[src/rtl/rfphoenix_issue_queue.sv]
// In-order issue queue between decode and the scoreboard, with a one-cycle RAW interlock and rollback flush.
// Define RFPHOENIX_ISSQ_BYPASS_EN to let an instruction pass straight through an empty queue.
package rfPhoenixPkg;
    typedef struct packed {
        logic       vec;
        logic [5:0] num;
    } regspec_t;

    typedef struct packed {
        logic        v;
        logic [31:0] ins;
        logic        hasRa;
        logic        hasRb;
        logic        hasRc;
        logic        hasRm;
        logic        hasRt;
        regspec_t    Ra;
        regspec_t    Rb;
        regspec_t    Rc;
        regspec_t    Rm;
        regspec_t    Rt;
    } decode_bus_t;
endpackage

module rfphoenix_issue_queue
    import rfPhoenixPkg::*;
#(
    parameter int unsigned DEPTH = 4,
    parameter int unsigned CNTW  = 32
) (
    input  logic                     clk,
    input  logic                     rst,
    input  logic                     dec_v,
    input  decode_bus_t              dec_db,
    output logic                     dec_rdy,
    input  logic                     can_issue,
    output logic                     will_issue,
    output decode_bus_t              iss_db,
    input  logic                     flush,
    output logic [$clog2(DEPTH):0]   count,
    output logic [CNTW-1:0]          stall_cnt
);
    localparam int unsigned PW = $clog2(DEPTH);
    localparam int unsigned CW = PW + 1;
    localparam logic [CW-1:0] FULL_CNT = CW'(DEPTH);

    decode_bus_t    mem [DEPTH];
    logic [PW-1:0]  rd_ptr;
    logic [PW-1:0]  wr_ptr;
    logic           last_v;
    regspec_t       last_Rt;

    logic           empty;
    logic           full;
    logic           dep;
    logic           push;
    logic           pop;
    logic           stall_inc;
    decode_bus_t    head;
`ifdef RFPHOENIX_ISSQ_BYPASS_EN
    logic           byp;
`endif

    assign empty = (count == '0);
    assign full  = (count == FULL_CNT);

    always_comb begin
        head   = mem[rd_ptr];
        head.v = ~empty;
        iss_db = head;
`ifdef RFPHOENIX_ISSQ_BYPASS_EN
        byp = empty & dec_v & ~flush;
        if (byp) begin
            iss_db   = dec_db;
            iss_db.v = 1'b1;
        end
`endif
        // Interlock against the instruction issued last cycle, whose busy bit is not yet visible
        dep = last_v & ((iss_db.hasRa & (iss_db.Ra == last_Rt)) |
                        (iss_db.hasRb & (iss_db.Rb == last_Rt)) |
                        (iss_db.hasRc & (iss_db.Rc == last_Rt)) |
                        (iss_db.hasRm & (iss_db.Rm == last_Rt)));
        will_issue = iss_db.v & can_issue & ~dep & ~flush;
        dec_rdy    = ~full & ~flush;
`ifdef RFPHOENIX_ISSQ_BYPASS_EN
        push = dec_v & dec_rdy & ~(byp & will_issue);
`else
        push = dec_v & dec_rdy;
`endif
        pop       = will_issue & ~empty;
        stall_inc = ~empty & ~will_issue & ~flush;
    end

    always_ff @(posedge clk) begin
        if (rst) begin
            rd_ptr    <= '0;
            wr_ptr    <= '0;
            count     <= '0;
            last_v    <= 1'b0;
            last_Rt   <= '0;
            stall_cnt <= '0;
        end else begin
            if (flush) begin
                rd_ptr <= '0;
                wr_ptr <= '0;
                count  <= '0;
                last_v <= 1'b0;
            end else begin
                if (push)
                    wr_ptr <= wr_ptr + 1'b1;
                if (pop)
                    rd_ptr <= rd_ptr + 1'b1;
                count  <= count + CW'(push) - CW'(pop);
                last_v <= will_issue & iss_db.hasRt & (iss_db.Rt != '0);
            end
            last_Rt <= iss_db.Rt;
            if (stall_inc && (stall_cnt != '1))
                stall_cnt <= stall_cnt + 1'b1;
        end
    end

    always_ff @(posedge clk) begin
        if (push)
            mem[wr_ptr] <= dec_db;
    end
endmodule

[config.mk]
export PLATFORM = asap7
export DESIGN_NAME = rfphoenix_issue_queue
export DESIGN_NICKNAME = d
export VERILOG_FILES = /design/src/rtl/rfphoenix_issue_queue.sv
export SDC_FILE = /design/constraint.sdc
export NUM_CORES = 1
export LEC_CHECK = 0
export BUFFER_PORTS_ARGS = -buffer_cell BUFx2_ASAP7_75t_R
export CORE_MARGIN = 1
export CORE_UTILIZATION = 64
export CORNER = WC
export DETAILED_ROUTE_END_ITERATION = 10
export PLACE_DENSITY = 0.92
export SYNTH_ARGS = -nofsm -noshare
export SYNTH_HDL_FRONTEND = slang
export SYNTH_SLANG_ARGS = --single-unit
[constraint.sdc]
# times in ps, capacitances in fF
create_clock -name clk -period 1210 [get_ports clk]
set_clock_uncertainty 15 [all_clocks]
set_input_delay 60.5 -clock clk [delete_from_list [all_inputs] [get_ports clk]]
set_output_delay 60.5 -clock clk [all_outputs]
set_load 3 [all_outputs]
==> out/qor.txt, run 1 <==
Tmin final: 993 ps
Antenna-violating nets left: 0
Total placed instance area: 236 µm²
# port buffers: 186
Core Footprint: 351 µm²
M2 wire length: 1640 µm
Gpl congestion: 0.563
Clock-pin slew on the worst setup and hold paths: 23 ps
Final Max Slew Viols: 15
# fillers: 1410
Number of synthesis warnings: 1
Sw frac: 0.258
Post-synth top area share: 0.430
Die H: 20.9 µm
DRC errors left: 0
Violated checks: slew limit
Sink Count: 337
TritonCTS buffer count: 41
R2r worst-path depth: 15
CP Capture Type: flop
Outcome: finished with violations
Final Util: 0.763
Power Dens Cells: 2730 mW/mm²
DR pass1 iterations: 4
Nets@finish: 2255
Clk pwr share: 0.296
H-tree level count: 2
Comb power frac: 0.234
Starting density of the core: 0.650
Via-to-Cell Ratio: 7.28
Total GRT Usage: 0.135
CP max FO: 57
CTS Root Cell: BUFx4
Synth Net Count: 1872
Slew HR: -0.0186
Final setup margin: 217 ps
N_diodes: 0
Final Hold Fails: 0
Library cells used by synthesis: 32
Hold Crit Class: in2reg
Post-synthesis sequential area ratio: 0.430
Critical setup path kind: reg2reg
CTS tree: built
Fin Hold WS: 4.30 ps
Worst Max-Slew Pin Slew: 326 ps
M4 routed WL: 572 µm
Pre-CTS setup slack: 225 ps
Clk buf depth: 3
Crit path arrival time: 1100 ps
Die Width: 20.9 µm
Max-cap violations: 0
Area delta synth->final: 17.4%
RSZ-0062 raised after global routing: no
Period utilisation layout: 0.821
DIE AREA: 436 µm²
Syn_area_per_cell: 0.127 µm²
Largest net degree at the start of global routing: 95
Int Power: 0.000540 W
Number of global-route vias before repair: 16300
First-pass GRT wire length: 7840 µm
DR vias: 17100
Hold Path Stages: 5
Overflow after GRT: 0
Yosys top cell by area: DFFHQNx1
Number of cell rows: 69
Synthesized instance count: 1793
Max Clk Rate: 1010 MHz
M3 WL: 2550 µm
Setup Fix Bufs, Post-CTS: 0
Dpl hpwl: 2730 µm
Routed wire length: 4930 µm
Worst-skew pair later-pin latency: 143 ps
WL per Instance: 2.10 µm
CP Launch Type: flop
Post-Route Setup TNS: 0 ps
Io pins: 188
Synthesized flop and latch total: 337
Max VDD drop: 0.000930 V
Critical Path RT: 1317 ps
Fraction of layout cells with a size suffix above 1: 0.364
Final setup viols: 0
Top post-synthesis cells by area: DFFHQNx1 (43%), AO21x1 (14%), NOR2x1 (12%)
DRT iter0 DRCs: 419
Sequential share of power: 0.470
Design area: 268 µm²
Pleak: 3260 nW
Mapped Area: 228 µm²
Psw: 0.000189 W
==> placed cells by master (no fill, tap or decap), drive strengths merged, types with 4 or more instances in the layout <==
cell type	synthesis	final
AND3	22	22
NAND2	76	76
XNOR2	22	22
AOI22	5	5
OA21	8	8
AO21	372	372
AOI21	37	37
BUF	157	567
AND2	52	52
NOR2	317	317
XOR2	6	6
OAI21	51	51
DFFHQN	337	337
OR4	18	18
OA22	5	5
OR3	21	21
AND4	5	5
OA211	80	80
OR2	49	49
AOI211	4	4
INV	130	130
OR5	5	5
AO31	8	8
==> cells in the mapped netlist <==
library cell,number
AOI221x1,1
AOI211x1,4
AND2x2,52
AOI22x1,5
INVx1,129
AO21x1,372
AO31x2,8
OA21x2,8
OR5x1,5
AO22x1,1
INVx2,1
XOR2x2,6
OA211x2,80
AO221x1,1
BUFx6f,4
NAND2x1,76
AO211x2,1
BUFx2,145
NAND3x1,1
OR4x1,18
AND3x1,22
FAx1,1
OA22x2,5
AND4x1,5
OR3x1,21
OR2x2,49
AOI21x1,37
OAI21x1,51
NOR2x1,317
BUFx3,8
DFFHQNx1,337
XNOR2x2,22
==> state kept, by name, summed over array words and instances (netlist names), named ones only <==
name and flops:
wr_ptr 2, count 3, mem 288, stall_cnt 32
last_Rt 7, last_v 1, rd_ptr 2
==> logic make-up (layout without fill, tap and decap cells) <==
group | count (synthesis) | count (layout) | synth area share
flops | 337 | 337 | 0.430
fa+ha+maj | 1 | 1 | 0.000894
simple gates | 566 | 566 | 0.219
xor+xnor | 28 | 28 | 0.0197
buf+inv | 287 | 697 | 0.0769
compound gates | 574 | 574 | 0.253
==> final cells by class <==
cell class                 instances  area [µm²]  share of cell area
multi-input combinational       1169         112               0.420
sequential                       337        98.3               0.367
timing repair buffer             497        36.8               0.137
clock buffer                      70        10.6              0.0394
inverter                         130        5.77              0.0215
tap                              138        4.02              0.0150
==> routing by layer <==
metal,part of all wire,track usage,up-vias
M5,0.034,0.0305,0
M7,0,0,-
M2,0.33,0.292,9010
M4,0.12,0.0307,178
M6,0,0,0
M1,-,-,6668
M3,0.52,0.299,1197
==> metrics by stage <==
step / cells / power, W
final: 2341 / 0.000732
after global routing: 2341 / 0.000751
after CTS: 2341 / 0.000727
after detailed placement: 1976 / 0.000500
after global placement: 1976 / 0.000497
after floorplan: 1793 / 0.000476
==> timing repair <==
item	CTS	global route
resized for setup	0	0
endpoints found under the setup margin	0	0
hold buffers	295	0
endpoints found under the hold margin	310	0
==> critical path, cell delays in order, from the launching register on <==
cell      delay [ps]
DFFHQNx3         177
BUFx5            113
AND2x2            61
AOI21x1           19
AO21x1            47
XNOR2x2           60
OR4x1             60
OA22x2            41
AO21x1            54
AND2x2            61
NAND2x1           43
AOI21x1           29
FAx1              38
XNOR2x2           65
XNOR2x2           43
AND2x2            28
==> worst paths after layout <==
kind                  from  slack (ps)            end
min              can_issue           4  stall_cnt[31]
min reg2reg  stall_cnt[31]          72  stall_cnt[31]
max reg2reg           flop         217       count[2]
max                   flop         217       count[2]
==> power by group through the flow <==
| stage | Sequential, W | Combinational [W] | Clock [W] |
|---|---|---|---|
| 6_report | 0.000344 | 0.000171 | 0.000217 |
| 5_1_grt | 0.000346 | 0.000178 | 0.000226 |
| 4_1_cts | 0.000344 | 0.000168 | 0.000216 |
| 3_5_place_dp | 0.000352 | 0.000149 | 0 |
| 3_3_place_gp | 0.000351 | 0.000147 | 0 |
| 2_1_floorplan | 0.000348 | 0.000128 | 0 |
Note: power is estimated with default switching activity, not from simulation.
==> run 2: changes to the inputs <==
- CORE_UTILIZATION: 64 -> 54
- PLACE_DENSITY: 0.92 -> 0.84
- clock period: 1210 -> 805 ps (I/O delays scaled with it)
==> out/qor.txt, run 2 (synthesis gave the netlist of run 1 again) <==
DR pass1 iterations: 4 (unchanged)
CTS tree: built
Core Footprint: 416 µm² (+18%)
Largest net degree at the start of global routing: 77 (-19%)
Design area: 282 µm² (+5.1%)
Final Max Slew Viols: 0 (-15)
H-tree level count: 2 (unchanged)
Crit path top cell by count: BUFx6f
DRT iter0 DRCs: 388 (-7.4%)
Final setup margin: 3.61 ps (-214 ps)
Pleak: 3560 nW (+9.4%)
Via-to-Cell Ratio: 7.06 (-3.0%)
Tmin final: 801 ps
Commonest non-fill, non-tap cells in the layout: BUFx2 (600), AO21x1 (369), DFFHQNx1 (335), NOR2x1 (317), INVx1 (127)
Nets@finish: 2390 (+6.0%)
Power Total: 0.00111 W (+51%)
CP max FO: 6 (-89%)
Largest register FFs: 288 (unchanged)
DIE AREA: 509 µm² (+17%)
Slew HR: 0.183 (+0.202)
Crit path arrival time: 746 ps (-354 ps)
Area delta synth->final: 23.3%
Starting density of the core: 0.549 (-0.101)
Biggest register: mem
WL per Instance: 2.07 µm (-1.6%)
Clk buf depth: 3 (unchanged)
Period utilisation layout: 0.996
CTS Root Cell: BUFx4
Total GRT Usage: 0.121 (-0.0136)
Clock-pin slew on the worst setup and hold paths: 23 ps (about the same)
Dpl hpwl: 2950 µm (+8.4%)
N_diodes: 0 (unchanged)
Worst Max-Slew Pin Slew: 261 ps (-64.5 ps)
Max VDD drop: 0.00210 V (+130%)
RSZ-0062 raised after global routing: yes
Power Dens Cells: 3940 mW/mm² (+44%)
Die Width: 22.6 µm (+8.0%)
# fillers: 1781 (+26%)
CP Capture Type: primary output
Critical Path RT: 750 ps (-567 ps)
Hold Crit Class: in2reg
DR vias: 17600 (+3.3%)
Antenna-violating nets left: 0 (unchanged)
Critical path buffer and inverter count: 5 (+4)
Crit-path max cell delay: 119 ps (-59 ps)
Cells along the critical path: BUFx6f -> BUFx12f -> BUFx12f -> NAND2x1 -> OA211x2 -> AO21x1 -> XNOR2x2 -> OR4x1 -> OA22x2 -> AO21x2 -> AND2x4 -> BUFx6f -> BUFx6f
Total placed instance area: 239 µm² (+1.2%)
Max-cap violations: 0 (unchanged)
Final setup viols: 0 (unchanged)
Worst-skew pair later-pin latency: 149 ps (+5 ps)
Fraction of layout cells with a size suffix above 1: 0.405 (+0.0406)
Critical setup path kind: reg2out
Number of cell rows: 75 (+8.7%)
Pre-CTS setup slack: 11.7 ps (-213 ps)
Max Clk Rate: 1250 MHz
Crit path max-delay family: compound AO/OA/AOI/OAI gates
First-pass GRT wire length: 8200 µm (+4.7%)
Post-Route Setup TNS: 0 ps (unchanged)
Final Hold Fails: 0 (unchanged)
Outcome: finished clean
# port buffers: 186 (unchanged)
Gpl congestion: 0.551 (-2.2%)
Regs by FF count: mem: 288 flops, stall_cnt: 32 flops, last_Rt: 7 flops
DRC errors left: 0 (unchanged)
TritonCTS buffer count: 43 (+4.9%)
CP Launch Type: flop
Max stage delay cell, worst path: DFFHQNx3
Routed wire length: 5160 µm (+4.8%)
Die H: 22.6 µm (+8.0%)
Sink Count: 337 (unchanged)
Most common cell after layout, fill and taps aside: BUFx2
Number of global-route vias before repair: 16900 (+3.8%)
Io pins: 188 (unchanged)
Overflow after GRT: 0 (unchanged)
[run 2: cell types whose count changed in the layout (fill, tap and decap cells not counted), moves of 7 or more]
| cell | change |
|---|---|
| BUFx2 | +108 |
| BUFx12f | +10 |
| BUFx3 | +11 |
| BUFx6f | +7 |
[run 2: layout make-up]
type,count,area (µm²),share of cell area
timing repair buffer,630,49.3,0.175
clock inverter,4,0.539,0.00192
clock buffer,73,10.4,0.0370
tap,150,4.37,0.0155
sequential,337,98.3,0.349
multi-input combinational,1169,113,0.400
inverter,130,5.88,0.0209
[run 2: worst paths after layout]
kind / slack, ps / endpoint / cells past startpoint / from
worst max register to register: 5 / count[2] / 17 / flop
worst min register to register: 71 / stall_cnt[16] / 1 / stall_cnt[16]
worst min-delay path: 12 / count[1] / 7 / flush
worst max-delay path: 4 / will_issue / 13 / flop
[run 2: through the flow]
step	util	hold WS (ps)	cells
after global routing	0.678	0.420	2493
after CTS	0.676	2.12	2490
final	0.678	11.8	2493
after global placement	0.575	67.1	2015
after detailed placement	0.575	67.7	2015
after floorplan	-	32.2	1793
[run 2: worst min-delay path, delay by kind of cell]
family	cells	cell delay [ps]
buf+inv	6	134
simple gates	1	22
[run 2: power by group]
| group | switching, W | leakage (nW) | internal (W) |
|---|---|---|---|
| Clock | 0.000142 | 192 | 0.000186 |
| Combinational | 0.000108 | 2320 | 0.000154 |
| Sequential | 0.0000408 | 1060 | 0.000474 |
[run 2: metal layers]
layer,routed length (µm),GRT usage
M3,2600,0.260
M4,582,0.0337
M2,1790,0.264
M6,0,0
M7,0,0
M5,187,0.0300
[run 2: repair_timing]
item	CTS	global route
gates resized for setup	41	6
hold buffers	374	0
setup endpoints to repair	1	5
setup buffers	18	2
cloned	6	1
pin swaps	12	7
hold endpoints to repair	312	0
==> run 3: changes to the inputs <==
- SETUP_SLACK_MARGIN: unset -> 50.0
==> out/qor.txt, run 3 (synthesis gave the netlist of run 1 again) <==
Reg2reg end: count[2]
CTS tree: built
Final Instance Count excl. Fillers: 2500 (+0.28%)
Sequential share of power: 0.471 (+0.005)
Biggest register: mem
Dpl hpwl: 2970 µm (+0.57%)
Max Clk Rate: 1260 MHz (+1.1%)
Psw: 0.000284 W (-2.2%)
R2r worst-path depth: 16 (-1)
DIE AREA: 509 µm² (unchanged)
Clock-pin slew on the worst setup and hold paths: 23 ps (about the same)
Die H: 22.6 µm (unchanged)
Number of global-route vias before repair: 16900 (-0.45%)
Reg-to-reg slack, setup: 12 ps (+7 ps)
Critical Path RT: 910 ps (+160 ps)
Regs by FF count: mem: 288 flops, stall_cnt: 32 flops, last_Rt: 7 flops
Area delta synth->final: 23.7%
Fraction of layout cells with a size suffix above 1: 0.407 (+0.00262)
Io pins: 188 (unchanged)
Routed wire length: 5150 µm (-0.21%)
Power Dens Cells: 3880 mW/mm² (-1.4%)
Max stage delay cell, worst path: DFFHQNx3
Critical setup path kind: reg2reg
Critical path buffer and inverter count: 2 (-3)
Worst Max-Slew Pin Slew: 285 ps (+23.2 ps)
M4 usage: 0.0289 (-0.00473)
Most common cell after layout, fill and taps aside: BUFx2
CP max FO: 5 (-1)
Crit path top cell by count: XNOR2x2
Crit-path max cell delay: 124 ps (+5 ps)
Total stage count of the critical path: 16 (+3)
WL per Instance: 2.06 µm (-0.49%)
Power Total: 0.00110 W (-1.1%)
Comb power frac: 0.244 (+0.006)
Commonest non-fill, non-tap cells in the layout: BUFx2 (611), AO21x1 (368), DFFHQNx1 (335), NOR2x1 (317), INVx1 (127)
Slew HR: 0.110 (-0.0725)
Period utilisation layout: 0.984 (-0.0110)
DR vias: 17500 (-0.68%)
Overflow after GRT: 0 (unchanged)
Hold Path Stages: 7 (unchanged)
RSZ-0062 raised after global routing: yes
Placed insts: 2028 (+0.65%)
First-pass GRT wire length: 8070 µm (-1.6%)
Total GRT Usage: 0.119 (-0.00255)
Outcome: finished clean
CP Capture Type: flop
Final Hold Fails: 0 (unchanged)
CP Launch Type: flop
Final Util: 0.679 (+0.00182)
Gpl congestion: 0.556 (+0.85%)
Fin Hold WS: 18.3 ps (+6.48 ps)
Hold_sp: flush
Int Power: 0.000809 W (-0.70%)
Final setup viols: 0 (unchanged)
Number of cell rows: 75 (unchanged)
Largest register FFs: 288 (unchanged)
Worst-skew pair later-pin latency: 146 ps (-3 ps)
Hold Path End: count[1]
Tmin final: 793 ps (-8.88 ps)
Core Footprint: 416 µm² (unchanged)
Cells along the critical path: BUFx6f -> BUFx6f -> AND2x2 -> AOI21x1 -> AO21x1 -> XNOR2x2 -> OR4x1 -> OA22x2 -> AO21x2 -> AND2x4 -> NAND2x2 -> AOI21x1 -> FAx1 -> XNOR2x2 -> XNOR2x2 -> AND2x2
Crit path max-delay family: simple AND/OR/NAND/NOR gates
Sink Count: 337 (unchanged)
Via-to-Cell Ratio: 7.00 (-0.96%)
N_diodes: 0 (unchanged)
DR pass1 iterations: 4 (unchanged)
Max-cap violations: 0 (unchanged)
TritonCTS buffer count: 42 (-2.3%)
Die Width: 22.6 µm (unchanged)
Antenna-violating nets left: 0 (unchanged)
M2 GRT Util: 0.257 (-0.00697)
CTS Root Cell: BUFx4
Starting density of the core: 0.549 (unchanged)
Most used routing layer: M3
Hold Crit Class: in2reg
Clk buf depth: 3 (unchanged)
Nets@finish: 2406 (+0.67%)
Final Max Slew Viols: 0 (unchanged)
Largest net degree at the start of global routing: 77 (unchanged)
Max VDD drop: 0.00211 V (+0.53%)
DRT iter0 DRCs: 333 (-14%)
Pleak: 3580 nW (+0.42%)
Global routing usage on M3: 0.261 (+0.000879)
Crit path arrival time: 898 ps (+151 ps)
# port buffers: 186 (unchanged)
Clk pwr share: 0.285 (-0.011)
DRC errors left: 0 (unchanged)
Sw frac: 0.259 (-0.00288)
H-tree level count: 2 (unchanged)
run 3: changes by cell type in the layout (fill, tap and decap cells not counted), sizes merged:
| cell | previous run | this run |
|---|---|---|
| BUF | 703 | 712 |
| INV | 133 | 131 |
run 3: per-layer routing:
layer | up-vias | routed length [µm]
M7 | - | 0
M6 | 0 | 0
M5 | 0 | 154
M4 | 161 | 578
M3 | 1086 | 2640
M2 | 9279 | 1780
M1 | 6966 | -
run 3: repair_timing:
item                                    CTS  global route
endpoints found under the hold margin   311             0
endpoints found under the setup margin   31            47
hold buffers                            374             0
gates resized for setup                  26            31
cloned                                    3             5
setup buffers                             5            18
pin swaps                                 9            25
run 3: power by group through the flow:
stage	clock, W	sequential, W	combinational, W
5_1_grt	0.000328	0.000519	0.000279
3_3_place_gp	0	0.000527	0.000223
2_1_floorplan	0	0.000522	0.000193
3_5_place_dp	0	0.000528	0.000226
4_1_cts	0.000313	0.000516	0.000261
6_report	0.000313	0.000517	0.000268
run 3: how the worst max path moves through the flow:
| stage | from | end | slack [ps] |
|---|---|---|---|
| 2_1_floorplan | flop | count[2] | 21 |
| 3_3_place_gp | flop | count[2] | 12 |
| 3_5_place_dp | flop | count[2] | 8 |
| 4_1_cts | flop | will_issue | 11 |
| 5_1_grt | flop | will_issue | -9 |
| 6_report | flop | count[2] | 12 |
run 3: area by class of cell:
cell class	count	area, µm²
Clock buffer	65	9.77
Multi-Input combinational cell	1169	113
Tap cell	150	4.37
Timing Repair Buffer	647	50.8
Sequential cell	337	98.3
Inverter	130	6.01
Clock inverter	2	0.146
Fill cell	1720	133
run 3: tightest hold or removal path, stage by stage:
cell and delay [ps]:
BUFx2 20, BUFx2 24, BUFx2 23, BUFx2 29, BUFx2 30, OR3x1 22, INVx1 10
run 3: per-stage QoR:
step / instance area [µm²] / setup TNS, ps / worst slack (ps)
after floorplan: 229 / 0 / 20.9
after global placement: 240 / 0 / 12.5
after detailed placement: 240 / 0 / 7.50
after CTS: 279 / 0 / 10.6
after global routing: 282 / -17.1 / -9.50
final: 282 / 0 / 12.5
